### src/rtl/passma_tx.sv
// Password-sequence transmitter: plays a latched 4-key code on the keypad bus.
// Each key is held HOLD cycles, then released to 0000 for GAP cycles.
module passma_tx #(
  parameter int HOLD = 2,
  parameter int GAP  = 2
) (
  input  logic        clk,
  input  logic        rst,
  input  logic        start,
  input  logic        abort,
  input  logic [15:0] keys,
  output logic [3:0]  pass,
  output logic        busy,
  output logic        done,
  output logic [1:0]  idx
);

  localparam int MX = (HOLD > GAP) ? HOLD : GAP;
  localparam int CW = $clog2(MX) + 1;
  localparam logic [CW-1:0] HL = CW'(HOLD - 1);
  localparam logic [CW-1:0] GL = CW'(GAP - 1);

  typedef enum logic [1:0] {IDLE, PRESS, RELEASE, DONE} state_t;

  state_t        state, state_n;
  logic [CW-1:0] cnt, cnt_n;
  logic [1:0]    idx_n;
  logic [15:0]   key_q, key_n;
  logic [3:0]    pass_n;
  logic          busy_n, done_n;

  always_ff @(posedge clk or posedge rst) begin
    if (rst) begin
      state <= IDLE;
      cnt   <= '0;
      idx   <= '0;
      key_q <= '0;
      pass  <= '0;
      busy  <= 1'b0;
      done  <= 1'b0;
    end else begin
      state <= state_n;
      cnt   <= cnt_n;
      idx   <= idx_n;
      key_q <= key_n;
      pass  <= pass_n;
      busy  <= busy_n;
      done  <= done_n;
    end
  end

  always_comb begin
    state_n = state;
    cnt_n   = cnt;
    idx_n   = idx;
    key_n   = key_q;
    case (state)
      IDLE: begin
        if (start && !abort) begin
          state_n = PRESS;
          cnt_n   = '0;
          idx_n   = '0;
          key_n   = keys;
        end
      end
      PRESS: begin
        if (abort) begin
          state_n = IDLE;
          cnt_n   = '0;
          idx_n   = '0;
        end else if (cnt == HL) begin
          state_n = RELEASE;
          cnt_n   = '0;
        end else begin
          cnt_n = cnt + CW'(1);
        end
      end
      RELEASE: begin
        if (abort) begin
          state_n = IDLE;
          cnt_n   = '0;
          idx_n   = '0;
        end else if (cnt == GL) begin
          cnt_n = '0;
          if (idx == 2'd3) begin
            state_n = DONE;
          end else begin
            state_n = PRESS;
            idx_n   = idx + 2'd1;
          end
        end else begin
          cnt_n = cnt + CW'(1);
        end
      end
      DONE: begin
        state_n = IDLE;
        idx_n   = '0;
      end
      default: begin
        state_n = IDLE;
        cnt_n   = '0;
        idx_n   = '0;
      end
    endcase
  end

  // Outputs are decoded from the next state so they register with it.
  always_comb begin
    pass_n = 4'h0;
    busy_n = 1'b0;
    done_n = 1'b0;
    case (state_n)
      PRESS: begin
        busy_n = 1'b1;
        case (idx_n)
          2'd0:    pass_n = key_n[3:0];
          2'd1:    pass_n = key_n[7:4];
          2'd2:    pass_n = key_n[11:8];
          default: pass_n = key_n[15:12];
        endcase
      end
      RELEASE: busy_n = 1'b1;
      DONE:    done_n = 1'b1;
      default: ;
    endcase
  end

endmodule

### config.mk
export PLATFORM = ihp-sg13g2
export DESIGN_NAME = passma_tx
export DESIGN_NICKNAME = d
export VERILOG_FILES = /design/src/rtl/passma_tx.sv
export SDC_FILE = /design/constraint.sdc
export NUM_CORES = 1
export LEC_CHECK = 0
export BUFFER_PORTS_ARGS = -buffer_cell sg13g2_buf_2
export CAP_MARGIN = 20
export CORE_ASPECT_RATIO = 0.75
export CORE_UTILIZATION = 45
export CTS_CLUSTER_SIZE = 7
export DETAILED_ROUTE_END_ITERATION = 8
export GPL_TIMING_DRIVEN = 0
export HOLD_SLACK_MARGIN = 0.15
export PLACE_DENSITY = 0.71
export SLEW_MARGIN = 20
export SYNTH_ARGS = -nofsm -noshare
export SYNTH_HDL_FRONTEND = slang
export SYNTH_SLANG_ARGS = --single-unit
### constraint.sdc
create_clock -name clk -period 3.1 [get_ports clk]
set_input_delay 0.155 -clock clk [delete_from_list [all_inputs] [get_ports clk]]
set_output_delay 0.155 -clock clk [all_outputs]
set_load 0.05 [all_outputs]
* After elaboration in Yosys (flattened, before gate mapping)
Index checks and enable logic that the tools add are counted.
** Storage, ports and cells
- Register bits :: 28
- Output and inout port bits :: 8
- Logic and storage cells :: 51
- Bits of input ports :: 20
** Operators by class
- Multiplexer cells :: 23
- Equality and inequality tests :: 11
- Add/sub/neg operators :: 2
- Reductions and logical operators :: 8
** Operators with widths (number)
- $mux 16 :: 2
- $mux 2 :: 14
- $pmux 2 s4 :: 2
- $eq 2x2->1 const B :: 6
- $pmux 4 s3 :: 1
- $eq 2x1->1 const B :: 4
- $add 2x1->2 const B :: 2
- $logic_not 2->1 :: 2
- $mux 4 :: 1
- $pmux 2 s2 :: 1
- $reduce_or 2->1 :: 2
- $mux 1 :: 2
- $ne 2x2->1 const B :: 1
- $reduce_and 2->1 :: 1
- $reduce_bool 2->1 :: 1
- $logic_and 1x1->1 :: 1
- $logic_not 1->1 :: 1

* Depth between registers and ports, before layout
Gate-level depths: netlist of run 1.
- Depth after elaboration :: 8
- Depth in mapped cells :: 8
- Mapped depth without buffers :: 6

* Least setup slack after synthesis of run 1
Ideal clock, no wire load.
- Path kind :: register to register
- Start point :: register idx[0]
- End point :: register pass[0]
- Data arrival time :: 1019 ps
- Library setup time :: 125 ps
- Path buffers :: 0
- Clock period less this slack :: 1143 ps
- Path slack :: 1957 ps
- Required time :: 2975 ps
- Cell stages (with the launch flop) :: 7
- Path through :: dfrbpq_1 > nor2b_1 > and4_2 > a221oi_1 > inv_1 > a22oi_1 > a21oi_1
** On the way
- Cells in the longest elaborated chain, start to end :: 8
- Elaborated cells between the ends (all ways) :: 18
- Classes of those cells :: add/sub (1); eq/ne (4); mux (12); reduce/logical (1)
** Ends and longest elaborated chain
- start, declared :: RTL line 15 : output logic [1:0] idx
- start signal, assigned :: RTL line 44 : idx <= idx_n;
- $add 2x1->2 or $eq 2x2->1 (tied branches) :: RTL line 89, 85
- $mux 2 :: RTL line 85 : if (idx == 2'd3) begin
- $mux 2 :: RTL line 83 : end else if (cnt == GL) begin
- $mux 2 :: RTL line 79 : if (abort) begin
- $pmux 2 s4 :: RTL line 57 : case (state)
- $eq 2x2->1, or another cell as far along :: RTL line 115 : case (idx_n)
- $pmux 4 s3 :: RTL line 115
- $mux 4 * :: RTL line 112 : case (state_n)
- named net pass_n[0] :: RTL line 29 : logic [3:0] pass_n;
- end signal, assigned :: RTL line 46 : pass <= pass_n;
- end, declared :: RTL line 12 : output logic [3:0] pass,
Mark *: on every way through the listed nets, which the timed path passes. The rest lies on a longest branch.
A chain may end at the register's enable or synchronous reset.

* Final worst setup path of run 1
- Start point :: register state[1]
- End point :: register pass[0]
** On the way
- Elaborated cells between the ends (all ways) :: 18
- Classes of those cells :: eq/ne (6); mux (10); reduce/logical (2)
** RTL lines
- start, declared :: RTL line 25 : state_t state, state_n;
- start signal, assigned :: RTL line 42 : state <= state_n;
- $logic_not 2->1 :: RTL line 57
- $mux 16 :: RTL line 57
- named net key_n[0] :: RTL line 28 : logic [15:0] key_q, key_n;
- $pmux 4 s3 :: RTL line 115
- $mux 4 :: RTL line 112
- named net pass_n[0] :: RTL line 29
The timed path passes the listed nets, and every way through them passes these cells.

==> metrics, run 1 <==
status complete, no violations; clock power share 11.6%; Worst-Skew Late Latency 0.19 ns; # Taps 0; # IOs 28; Final Cell Area 2970 µm²; Reg2Reg Capture Point pass[0]; Synthesized Nets 141; RSZ-0062 raised after global routing no; first-pass GRT wire length 6800 µm; clk slew on worst S/H paths 0.05 ns; H-tree depth 2; Placeable Area 5610 µm²; Leakage 0.185 µW; share of layout cells above drive strength 1 41.9%; number of placement rows 17; hold path startpoint keys[2]; setup repair bufs after CTS 0; Crit path largest cell delay 0.24 ns; Top FF cell, synth dfrbpq_1; CP Launch Type flip-flop; setup TNS 0 ns; post-DR vias/cell 6.23; Critical Path AT 1.61 ns; footprint of the multi-input gates 1000 µm²; IR drop worst, VDD 2.07 mV; CP cell instances buf_16 > buf_1 > nor2_2 > and2_2 > buf_8 > buf_16 > buf_1 > mux2_2 > a22oi_1 > a21oi_1; Required @ worst endpoint 3.17 ns; Initial Util 46.4%; Hold EP key_q[2]; CP max stage cell mux2_2; sequential share of the synthesized area 52.6%; Buffers & Inverters on Critical Path 5; Net Sw Frac 22.0%; Starting DRT DRC Count 62; Switching Power 244 µW; wire per inst 26.5 µm; critical path capture point type flip-flop; fmax 650 MHz; antenna violations before repair 0; routability-driven placement congestion ratio 0.476; mapped cell area 2610 µm²; final hold violation count 0; routed length on Metal3 1840 µm; fill count 316; Relative slew margins 90.9%; critical path type flip-flop to flip-flop; max-cap violations 0; Reg-to-Reg Start state[1]; CP max FO 8; Internal 865 µW; GRT Total Usage 4.83%; Num CTS Buffers 5; Layout area overhead 14.1%; Yosys cell types 30; WL Metal2 2360 µm; post-CTS sizing 0; Synth area leaders dfrbpq_1 53%, mux2_2 12%, buf_16 5.2%, a21oi_1 3.5%, a22oi_1 3.3%; area of placed instances 2900 µm²; clk buf depth 2; number of global-route vias before repair 1040; post-synth top area share 52.6%; Post-synth top cells 28 x dfrbpq_1, 16 x mux2_2, 10 x a21oi_1; Root Driver buf_4; number of register bits inferred by synthesis 28; max-fanout violation count 0; wire length on Metal4 36 µm; Tmin final 1.54 ns; Port Buffers 26; Layout Nets 182; Syn Inst Count 121; hold path depth 2; Avg Cell Area, Syn 21.5 µm²; vias 996; clk sink count 28; Residual DRC 0; Die ar. 12400 µm²; Post-DP HPWL 3460 µm; Worst Reg-to-Reg Cells 10; die height 101 µm; pwr dens 373 nW/µm²; 1st-pass router iterations 4; sequential share of power 61.1%; Chip Width 123 µm; overflow left after global routing 0; crit-path leading delay family buffers and inverters; cts hold-fix bufs 0; skew final 0.00446 ns; area leader, netlist dfrbpq_1; post-route ant nets 0; Logic pwr share 27.4%; Worst Max-Slew Pin Slew 0.227 ns; TritonCTS clock tree done; Reg area 1370 µm²; Final Setup Violations 0; synth warn 1; most instantiated library cell after synthesis dfrbpq_1; HP Class input pin to flip-flop; count of pins over their slew limit 0; DRT Wirelength 4240 µm; Worst R2R Setup Slack 1.56 ns; period utilisation layout 49.6%; largest net degree at the start of global routing 9; # diodes 0
==> logic make-up after synthesis <==
logic type | Yosys count | synth area share (%)
xor gates and xnor gates | 1 | 0.557
AOI/OAI and AO/OA | 31 | 12.7
muxes | 17 | 12.9
buffers and inverters | 14 | 8.98
and+or+nand+nor | 30 | 12.2
DFF | 28 | 52.6
==> power by group through the flow <==
stage	Clock, µW	Sequential, µW	Combinational, µW
detailed placement	0	686	302
finish	128	677	303
global route	145	684	329
CTS	132	678	305
floorplan	0	706	208
global placement	0	681	289
==> sequential cells by signal (all words and copies together), names as in the netlist <==
register	flops
key_q	16
pass	4
cnt	2
idx	2
state	2
busy	1
done	1
==> metal layers <==
metal / share of wire, % / GRT usage (%)
Metal4: 0.85 / 0
Metal3: 43 / 6.97
Metal2: 56 / 13.2
Metal5: 0 / 0
==> placed cells by master, fill, tap and decap left out <==
master,Yosys,layout
buf_4,0,5
a21oi_1,10,10
nor3_2,1,1
a22oi_1,8,8
mux2_1,1,1
nor3_1,2,2
nand2b_1,1,1
xnor2_1,1,1
a221oi_1,2,2
nand2b_2,1,1
dfrbpq_1,28,28
nand2_1,1,1
nor2_2,3,3
a21oi_2,2,2
inv_2,1,1
and2_1,2,2
and2_2,2,2
inv_1,8,8
buf_8,2,2
nand3_1,2,2
nor2b_1,3,3
mux2_2,16,16
nor2b_2,1,1
and4_2,2,2
buf_2,0,26
a21o_1,4,4
buf_1,0,8
o21ai_1,5,5
nor4_2,1,1
nand3b_1,1,1
buf_16,3,3
nor2_1,6,6
nand2_2,1,1
==> worst reg2reg max path: stages, from the launching register on <==
cell,delay (ns)
dfrbpq_1,0.21
buf_16,0.09
buf_1,0.14
nor2_2,0.09
and2_2,0.13
buf_8,0.09
buf_16,0.07
buf_1,0.20
mux2_2,0.24
a22oi_1,0.09
a21oi_1,0.07
==> worst max-delay path by stage <==
stage / cells after the start / slack [ns] / startpoint / endpoint
floorplan: 6 / 1.96 / idx[0] / pass[0]
global placement: 7 / 1.96 / state[0] / pass[3]
detailed placement: 10 / 1.56 / state[1] / pass[3]
CTS: 10 / 1.53 / state[1] / pass[0]
global route: 10 / 1.43 / state[1] / pass[0]
finish: 10 / 1.56 / state[1] / pass[0]
==> area by class of cell <==
cell class	instances	area share, %
multi-input cells	79	33.7
flip-flops and latches	28	46.1
clock buffers	5	2.44
plain buffers	5	6.16
inverters	9	1.71
repair buffers	34	9.88
==> stage by stage <==
step / total power (µW) / setup WS [ns] / std cells / util [%] / hold slack, ns
after floorplan: 914 / 1.96 / 121 / - / 0.271
after global placement: 970 / 1.96 / 147 / 50.6 / 0.289
after detailed placement: 987 / 1.56 / 155 / 51.7 / 0.288
after CTS: 1110 / 1.53 / 160 / 53.0 / 0.163
after global routing: 1160 / 1.43 / 160 / 53.0 / 0.157
final: 1110 / 1.56 / 160 / 53.0 / 0.167
Power figures use the tool's default switching activity.
==> inputs of run 2 (changes only) <==
Settings changed: PLACE_DENSITY 0.71 to 0.73.
Clock period 3.1 ns to 1.4 ns, I/O delays scaled along.
==> run 2 against run 1 <==
  * Largest cell class unchanged
  * Register-to-register slack got worse by 1.5 ns
  * Combinational power increased to 2.6 times the previous value
  * Sequential power increased by 120%
  * Routed wire length increased by 14%
==> metrics, run 2 (synthesis gave the netlist of run 1 again) <==
number of placement rows 17 (unchanged); Top reg by flops key_q; Metal2 Usage GRT 13.7% (+0.56 points); # IOs 28 (unchanged); Layout area overhead 30.0%; fmax 750 MHz (+15%); Inst Count DP 156 (+0.65%); Starting DRT DRC Count 96 (+55%); Layout Nets 213 (+17%); die height 101 µm (unchanged); Relative slew margins 90.7% (-0.25 points); largest net degree at the start of global routing 9 (unchanged); Post-Layout Cell Count 191 (+19%); post-route setup slack 0.0672 ns (-1.49 ns); 1st-pass router iterations 4 (unchanged); Worst-Skew Late Latency 0.20 ns (about the same); Critical Path AT 1.42 ns (-0.19 ns); Placeable Area 5610 µm² (unchanged); pwr dens 759 nW/µm² (+100%); post-route ant nets 0 (unchanged); Worst Reg-to-Reg Cells 15 (+5); GR Util Metal3 7.92% (+0.95 points); Die ar. 12400 µm² (unchanged); max-fanout violation count 0 (unchanged); vias 1136 (+14%); overflow left after global routing 0 (unchanged); Metal4 Usage GRT 0% (unchanged); wire per inst 25.4 µm (-4.1%); Worst R2R Setup Slack 0.07 ns (-1.49 ns); flip-flop count of the largest register after layout 16 (unchanged); Residual DRC 0 (unchanged); count of pins over their slew limit 0 (unchanged); # Taps 0 (unchanged); clk sink count 28 (unchanged); critical path type flip-flop to flip-flop; share of layout cells above drive strength 1 37.2% (-4.7 points); Leakage 0.168 µW (-9.1%); Port Buffers 26 (unchanged); setup TNS 0 ns (unchanged); critical path capture point type flip-flop; skew final 0.00124 ns (-0.00321 ns); Final Setup Violations 0 (unchanged); commonest cells after routing, fill and taps aside 27 x dfrbpq_1, 27 x buf_2, 18 x buf_1, 18 x dlygate4sd3_1, 16 x mux2_2; routability-driven placement congestion ratio 0.479 (+0.65%); Num CTS Buffers 5 (unchanged); Reg-to-Reg Start state[1]; Post-DP HPWL 3480 µm (+0.81%); grt peak-use layer Metal2; area of placed instances 2910 µm² (+0.25%); IR drop worst, VDD 4.70 mV (+130%); first-pass GRT wire length 7310 µm (+7.4%); Chip Width 123 µm (unchanged); Reg2Reg Capture Point cnt[1]; Final Power 2570 µW (+130%); CP Launch Type flip-flop; Worst Max-Slew Pin Slew 0.233 ns (+0.00629 ns); Final Cell Area 3390 µm² (+14%); antenna violations before repair 0 (unchanged); max-cap violations 0 (unchanged); clk buf depth 2 (unchanged); Required @ worst endpoint 1.48 ns (-1.69 ns); CP max FO 8 (unchanged); Tmin final 1.33 ns (-0.206 ns); final hold violation count 0 (unchanged); DRT Wirelength 4850 µm (+14%); Worst Setup Slack post-DPL -0.183 ns (-1.74 ns); Initial Util 46.4% (unchanged); clk slew on worst S/H paths 0.05 ns (about the same); status complete, no violations; # diodes 0 (unchanged); HP Class input pin to asynchronous set/reset pin; fill count 281 (-11%); GRT Total Usage 5.23% (+0.39 points); TritonCTS clock tree done; Root Driver buf_4; number of global-route vias before repair 1170 (+13%); H-tree depth 2 (unchanged); largest registers key_q (16), pass (4); period utilisation layout 95.2% (+46 points); post-DR vias/cell 5.95 (-4.5%)
## run 2: changes by cell type in the layout (fill, tap and decap cells not counted)
cell           before  now
dlygate4sd3_1       0   18
buf_1               8   18
buf_2              26   27
buf_4               5    6
buf_8               2    3
dfrbpq_1           28   27
dfrbpq_2            0    1
## run 2: final cells by class
cell class,instances,area [µm²],share of cell area (%)
Inverter,9,50.8,1.50
Sequential cell,28,1370,40.5
Multi-Input combinational cell,79,1000,29.6
Timing Repair Buffer,65,708,20.9
Buffer,5,183,5.41
Clock buffer,5,72.6,2.14
## run 2: critical path, stage by stage (launching register included)
cell      delay, ns
dfrbpq_2       0.21
buf_16         0.08
buf_4          0.10
nor2_2         0.04
buf_1          0.08
buf_1          0.07
buf_1          0.06
buf_1          0.06
buf_1          0.06
buf_1          0.07
buf_1          0.07
buf_1          0.06
buf_1          0.06
nor3_1         0.09
o21ai_1        0.08
inv_1          0.03
## run 2: worst max path at each step
stage,from,endpoint,slack (ns),depth (start not counted)
6_report,state[1],cnt[1],0.07,15
5_1_grt,state[1],cnt[1],-0.02,15
4_1_cts,state[1],pass[1],0.01,10
3_5_place_dp,state[1],pass[1],-0.18,10
3_3_place_gp,state[0],pass[2],0.27,7
2_1_floorplan,idx[0],pass[0],0.26,6
## run 2: power breakdown
group / internal, µW / total, µW / switching, µW
Clock: 132 / 288 / 156
Combinational: 420 / 783 / 364
Sequential: 1440 / 1500 / 61.5
Total: 1990 / 2570 / 581
## run 2: layer usage
layer	wire length, µm	vias to the layer above
Metal5	0	-
Metal4	57	0
Metal3	2020	21
Metal2	2770	522
Metal1	-	593
## run 2: per-stage QoR
stage | hold slack, ns | utilization, %
6_report | 0.229 | 60.4
5_1_grt | 0.240 | 60.4
4_1_cts | 0.229 | 58.5
3_5_place_dp | 0.278 | 51.8
3_3_place_gp | 0.210 | 50.6
2_1_floorplan | 0.200 | -
## run 2: timing repair
item,CTS,global route
gates resized for setup,4,3
pin swaps,0,2
hold buffers,18,0
hold endpoints to repair,22,0
setup buffers,0,12
endpoints found under the setup margin,9,4
